===== config.mk =====
export PLATFORM = ihp-sg13g2
export DESIGN_NAME = food_gen
export DESIGN_NICKNAME = d
export VERILOG_FILES = /design/src/rtl/food_gen.sv
export SDC_FILE = /design/constraint.sdc
export NUM_CORES = 1
export LEC_CHECK = 0
export BUFFER_PORTS_ARGS = -buffer_cell sg13g2_buf_2
export CAP_MARGIN = 0
export CORE_MARGIN = 20
export CORE_UTILIZATION = 60
export DETAILED_ROUTE_END_ITERATION = 10
export HOLD_SLACK_MARGIN = 0.02
export PLACE_DENSITY = 0.88
export SYNTH_ARGS = -nofsm -noshare
export SYNTH_HDL_FRONTEND = slang
export SYNTH_SLANG_ARGS = --single-unit

===== constraint.sdc =====
create_clock -name clk -period 3.2 [get_ports clk]
set_clock_uncertainty 0.1 [all_clocks]
set_input_delay 0.32 -clock clk [delete_from_list [all_inputs] [get_ports clk]]
set_output_delay 0.32 -clock clk [all_outputs]
set_load 0.005 [all_outputs]

===== src/rtl/food_gen.sv =====
// food_gen: picks a free food cell from LFSR samples, with a linear
// scan fallback so placement always terminates.
//
// Ports:
//   clk, rst_n         clock, async active-low reset
//   rand_num[8:0]      LFSR sample: x = [4:0], y = [8:5]
//   req                1-cycle pulse: place new food
//   head_x, head_y     snake head, rejected directly
//   chk_en/x/y         occupancy probe to the snake body store
//   chk_hit            registered probe result, valid the cycle after chk_en
//   food_x, food_y     current food cell
//   food_valid         food_x/food_y hold a placed food
//   busy               search in progress
//   done               1-cycle pulse: new food accepted
//   grid_full          every cell occupied, no food placed
module food_gen #(
    parameter int GRID_W  = 30,
    parameter int GRID_H  = 15,
    parameter int MAX_TRY = 8,
    parameter int INIT_X  = 10,
    parameter int INIT_Y  = 7
) (
    input  logic       clk,
    input  logic       rst_n,
    input  logic [8:0] rand_num,
    input  logic       req,
    input  logic [4:0] head_x,
    input  logic [3:0] head_y,
    output logic       chk_en,
    output logic [4:0] chk_x,
    output logic [3:0] chk_y,
    input  logic       chk_hit,
    output logic [4:0] food_x,
    output logic [3:0] food_y,
    output logic       food_valid,
    output logic       busy,
    output logic       done,
    output logic       grid_full
);

    localparam logic [2:0] S_IDLE   = 3'd0;
    localparam logic [2:0] S_SAMPLE = 3'd1;
    localparam logic [2:0] S_PROBE  = 3'd2;
    localparam logic [2:0] S_CHECK  = 3'd3;
    localparam logic [2:0] S_SCAN   = 3'd4;

    localparam logic [5:0] GW       = 6'(GRID_W);
    localparam logic [4:0] GH       = 5'(GRID_H);
    localparam logic [4:0] X_LAST   = 5'(GRID_W - 1);
    localparam logic [3:0] Y_LAST   = 4'(GRID_H - 1);
    localparam logic [7:0] TRY_LAST = 8'(MAX_TRY);
    localparam logic [9:0] CELLS    = 10'(GRID_W * GRID_H);
    localparam logic [4:0] IX       = 5'(INIT_X);
    localparam logic [3:0] IY       = 4'(INIT_Y);

    logic [2:0] state;
    logic [7:0] try_cnt;
    logic [8:0] scan_cnt;
    logic [4:0] cand_x;
    logic [3:0] cand_y;
    logic       scan_mode;
    logic       scan_adv;

    logic [4:0] cx;
    logic [3:0] cy;
    logic       oor;
    logic [7:0] try_inc;
    logic       try_end;
    logic [9:0] scan_inc;
    logic       scan_end;
    logic       reject;
    logic [4:0] adv_x;
    logic [3:0] adv_y;
    logic [4:0] nxt_x;
    logic [3:0] nxt_y;

    assign cx = rand_num[4:0];
    assign cy = rand_num[8:5];

    assign oor = ({1'b0, cx} >= GW) ||
                 ({1'b0, cy} >= GH);

    assign try_inc = try_cnt + 8'd1;
    assign try_end = (try_inc == TRY_LAST);

    // 10-bit so a full 32x16 grid cannot alias to zero
    assign scan_inc = {1'b0, scan_cnt} + 10'd1;
    assign scan_end = (scan_inc == CELLS);

    assign reject = chk_hit ||
                    ((cand_x == head_x) &&
                     (cand_y == head_y));

    // raster-order successor of the current candidate
    always_comb begin
        adv_x = cand_x + 5'd1;
        adv_y = cand_y;
        if (cand_x == X_LAST) begin
            adv_x = 5'd0;
            if (cand_y == Y_LAST) begin
                adv_y = 4'd0;
            end else begin
                adv_y = cand_y + 4'd1;
            end
        end
    end

    // the out-of-range entry already parks cand at (0,0)
    assign nxt_x = scan_adv ? adv_x : cand_x;
    assign nxt_y = scan_adv ? adv_y : cand_y;

    always_ff @(posedge clk or negedge rst_n) begin
        if (!rst_n) begin
            state      <= S_IDLE;
            try_cnt    <= 8'd0;
            scan_cnt   <= 9'd0;
            cand_x     <= 5'd0;
            cand_y     <= 4'd0;
            scan_mode  <= 1'b0;
            scan_adv   <= 1'b0;
            chk_en     <= 1'b0;
            chk_x      <= 5'd0;
            chk_y      <= 4'd0;
            food_x     <= IX;
            food_y     <= IY;
            food_valid <= 1'b1;
            busy       <= 1'b0;
            done       <= 1'b0;
            grid_full  <= 1'b0;
        end else begin
            done <= 1'b0;
            unique case (state)
                S_IDLE: begin
                    if (req) begin
                        state      <= S_SAMPLE;
                        busy       <= 1'b1;
                        food_valid <= 1'b0;
                        grid_full  <= 1'b0;
                        try_cnt    <= 8'd0;
                        scan_mode  <= 1'b0;
                    end
                end
                S_SAMPLE: begin
                    cand_x <= cx;
                    cand_y <= cy;
                    if (oor) begin
                        try_cnt <= try_inc;
                        if (try_end) begin
                            cand_x    <= 5'd0;
                            cand_y    <= 4'd0;
                            scan_mode <= 1'b1;
                            scan_adv  <= 1'b0;
                            scan_cnt  <= 9'd0;
                            state     <= S_SCAN;
                        end
                    end else begin
                        chk_x  <= cx;
                        chk_y  <= cy;
                        chk_en <= 1'b1;
                        state  <= S_PROBE;
                    end
                end
                S_PROBE: begin
                    chk_en <= 1'b0;
                    state  <= S_CHECK;
                end
                S_CHECK: begin
                    if (!reject) begin
                        food_x     <= cand_x;
                        food_y     <= cand_y;
                        food_valid <= 1'b1;
                        done       <= 1'b1;
                        busy       <= 1'b0;
                        state      <= S_IDLE;
                    end else if (!scan_mode) begin
                        try_cnt <= try_inc;
                        if (try_end) begin
                            scan_mode <= 1'b1;
                            scan_adv  <= 1'b1;
                            scan_cnt  <= 9'd0;
                            state     <= S_SCAN;
                        end else begin
                            state <= S_SAMPLE;
                        end
                    end else begin
                        scan_cnt <= scan_inc[8:0];
                        if (scan_end) begin
                            grid_full <= 1'b1;
                            busy      <= 1'b0;
                            state     <= S_IDLE;
                        end else begin
                            scan_adv <= 1'b1;
                            state    <= S_SCAN;
                        end
                    end
                end
                S_SCAN: begin
                    cand_x <= nxt_x;
                    cand_y <= nxt_y;
                    chk_x  <= nxt_x;
                    chk_y  <= nxt_y;
                    chk_en <= 1'b1;
                    state  <= S_PROBE;
                end
                default: begin
                    state <= S_IDLE;
                end
            endcase
        end
    end

endmodule


==> flow_metrics.py <==
metrics = {
    "outcome": {
        "run_status": "finished, final reports clean",
    },
    "logic_synthesis": {
        "post_synthesis_instance_area_um2": 5600,
        "netlist-cell-type-count": 34,
        "synth.largest_area_cell": "sg13g2_dfrbpq_1",
        "postSynthAreaPerCell_um2": 16.2,
        "synth.ff_latch_count": 54,
        "synth-seq-area-share_pct": 47.3,
        "syn-instance-count": 345,
        "yosys-top-cells-area": "sg13g2_dfrbpq_1, sg13g2_a21oi_1, sg13g2_a21o_1",
        "synth_fp_nets": 367,
        "synth_largest_type_area_fraction_pct": 47.3,
        "synth.yosys.warnings": 1,
    },
    "routing": {
        "detail_route.vias_per_cell": 6.62,
        "detail_route.wl_per_cell_um": 25.5,
        "num_vias": 2676,
        "drt-initial-drc-count": 161,
        "drt.antenna.violating_nets": 0,
        "post-route-drc-count": 0,
        "dr.pass1.iters": 4,
        "detail_route.wirelength_um": 10300,
    },
    "critical_path": {
        "cp_max_stage_delay_ps": 280,
        "path_max_fanout": 8,
        "crit_path_cell_trace": "buf_1 -> nor2b_2 -> nand4_1 -> o21ai_1 -> or3_1 -> buf_1 -> a21o_1 -> a21o_1",
        "slowest_stage": "sg13g2_nand4_1",
        "r2r_setup_slack_ps": 1440,
        "arrival_ps": 1780,
        "worstSetupPathType": "register to register",
        "setup.worst_path.end_class": "register",
        "critPathRequiredTime_ps": 3220,
        "start_kind": "register",
    },
    "cells_and_area": {
        "nFillCells": 408,
        "commonest_cells_after_routing_fill_and_taps_aside": "sg13g2_dfrbpq_1, sg13g2_buf_2, sg13g2_a21oi_1",
        "finish.net_count": 426,
        "final_layout_size_suffix_gt1_share_pct": 14.6,
        "final_core_util_pct": 69.6,
        "antenna_cells": 0,
        "layout_commonest_cell": "sg13g2_dfrbpq_1",
        "area.growth.synth_to_final_pct": 8.23,
    },
    "cts": {
        "clockBufferDepth": 2,
        "clk-insertion-delay-late_ps": 240,
        "cts_made_buffers": 9,
        "clock_tree.htree_level_count": 3,
        "postCtsHoldBufs": 0,
        "ctsRootBufferMaster": "sg13g2_buf_4",
        "cts_setup_buffers": 0,
        "clock_tree_from_tritoncts": "done",
        "cts.sinks": 54,
        "cts.reportedPaths.clkPinSlew_ps": 50,
        "post_cts_resized": 0,
    },
    "run": {
        "max_cap_viol_count": 0,
    },
    "placement": {
        "port-buffer-count": 44,
        "dp_worst_setup_slack_ps": 1420,
        "place_congestion": 0.513,
        "dp_hpwl_um": 8110,
    },
    "sta": {
        "setup_tns_ps": 0,
        "clock.fmax_ghz": 0.567,
        "slew_headroom_pct": 77.6,
        "timing.final.max_slew_violations": 0,
        "timing_hold_violations_final": 0,
        "finalCritPeriodShare_pct": 55.1,
        "layout_setup_ws_ps": 1440,
        "grt_setup_unrepaired": "no",
        "setup_viol_count_final": 0,
        "finalCriticalPeriod_ps": 1760,
        "timing_worst_slew_pin_value_ps": 563,
        "max_fanout_violation_count": 0,
    },
    "global_route": {
        "groute.usage.overall_pct": 7.97,
        "grt_pass1_vias": 2678,
        "grt_start_max_net_pins": 9,
        "metal2_usage_pct": 20.2,
        "grt_remaining_overflow": 0,
        "grt_first_pass_wirelength_um": 16500,
        "grt.busiest_layer": "Metal2",
        "grt_antenna_before_repair": 0,
        "grtUsagemetal4_pct": 0,
        "grtUsagemetal3_pct": 12.6,
    },
    "pwr": {
        "peakVddDrop_mv": 3.43,
        "power_density_nw_per_um2": 409,
        "power.leakage_nw": 200,
    },
    "die": {
        "floorplan.die.height_um": 137,
        "design.die.area_um2": 18700,
        "tapCellCount": 0,
        "io_pins": 45,
        "die_x_um": 137,
        "num_rows": 24,
        "initial_utilization_pct": 64.3,
        "core_region_area_um2": 8710,
    },
    "hold_path": {
        "hold_wc_path_type": "input port to register",
    },
}
## synthesized netlist by cell type (all sizes together)
master  number
or4          2
and4         2
nor3         7
nand2       28
a22oi        5
and2         8
and3         2
nand3       13
or3          2
xor2         7
nor2        23
nor4        11
mux2        13
dfrbpq      54
nor2b        4
o21ai       31
a21oi       35
nand3b       3
buf         18
a21o        24
inv         21
nand2b      10
nand4       11
or2          5
xnor2        6
## critical path, delay by kind of cell, from the launching register on
kind / cells / cell delay (ps)
AO/OA/AOI/OAI: 3 / 400
buffers and inverters: 2 / 310
AND/OR/NAND/NOR: 3 / 660
flip-flops: 1 / 200
## metrics by stage
step	instances	instance area, µm²	power (mW)	hold slack, ps
after detailed placement	393	5920	2.24	181
after global routing	404	6060	2.63	174
after floorplan	345	5600	2.02	163
after CTS	404	6060	2.49	165
after global placement	393	5920	2.20	174
final	404	6060	2.48	185
## layer usage
metal / routed length [µm] / vias to the layer above
Metal2: 5270 / 1233
Metal1: - / 1366
Metal3: 4670 / 77
Metal4: 373 / 0
Metal5: 0 / -
## power breakdown
group / switching, mW / internal (mW)
logic: 0.406 / 0.380
clock network: 0.136 / 0.106
registers: 0.172 / 1.28
total: 0.714 / 1.77
## registers in the layout, summed over array words and instances, names as in the netlist
| name | count |
|---|---|
| scan_cnt | 9 |
| state | 3 |
| chk_y | 4 |
| cand_x | 5 |
| done | 1 |
| grid_full | 1 |
| food_y | 4 |
| cand_y | 4 |
| chk_x | 5 |
| food_x | 5 |
| food_valid | 1 |
| busy | 1 |
| try_cnt | 8 |
| scan_mode | 1 |
| scan_adv | 1 |
| chk_en | 1 |
## cell families (layout without fill, tap and decap cells)
group,count (synthesis),after routing,synth area share (%)
XOR/XNOR,13,13,3.37
buffers and inverters,39,98,6.32
AND/OR/NAND/NOR,131,131,21.6
multiplexers,13,13,4.21
flip-flops,54,54,47.3
AO/OA/AOI/OAI,95,95,17.2
## cell type report
| class | count | area (µm²) | area share (%) |
|---|---|---|---|
| sequential | 54 | 2650 | 43.7 |
| inverter | 21 | 114 | 1.89 |
| timing repair buffer | 66 | 559 | 9.22 |
| clock buffer | 9 | 131 | 2.16 |
| clock inverter | 2 | 10.9 | 0.180 |
| multi-input combinational | 252 | 2600 | 42.9 |
## worst paths after layout
path | start | end | depth (start not counted)
setup / recovery | state[2] | try_cnt[7] | 8
hold / removal | rand_num[0] | cand_x[0] | 3
setup reg to reg | state[2] | try_cnt[7] | 8
hold reg to reg | food_x[1] | food_x[1] | 2
max in group asynchronous | rst_n | try_cnt[6] | 4
min in group asynchronous | rst_n | cand_y[0] | 1
No activity file was read; power rests on OpenSTA's default activity.
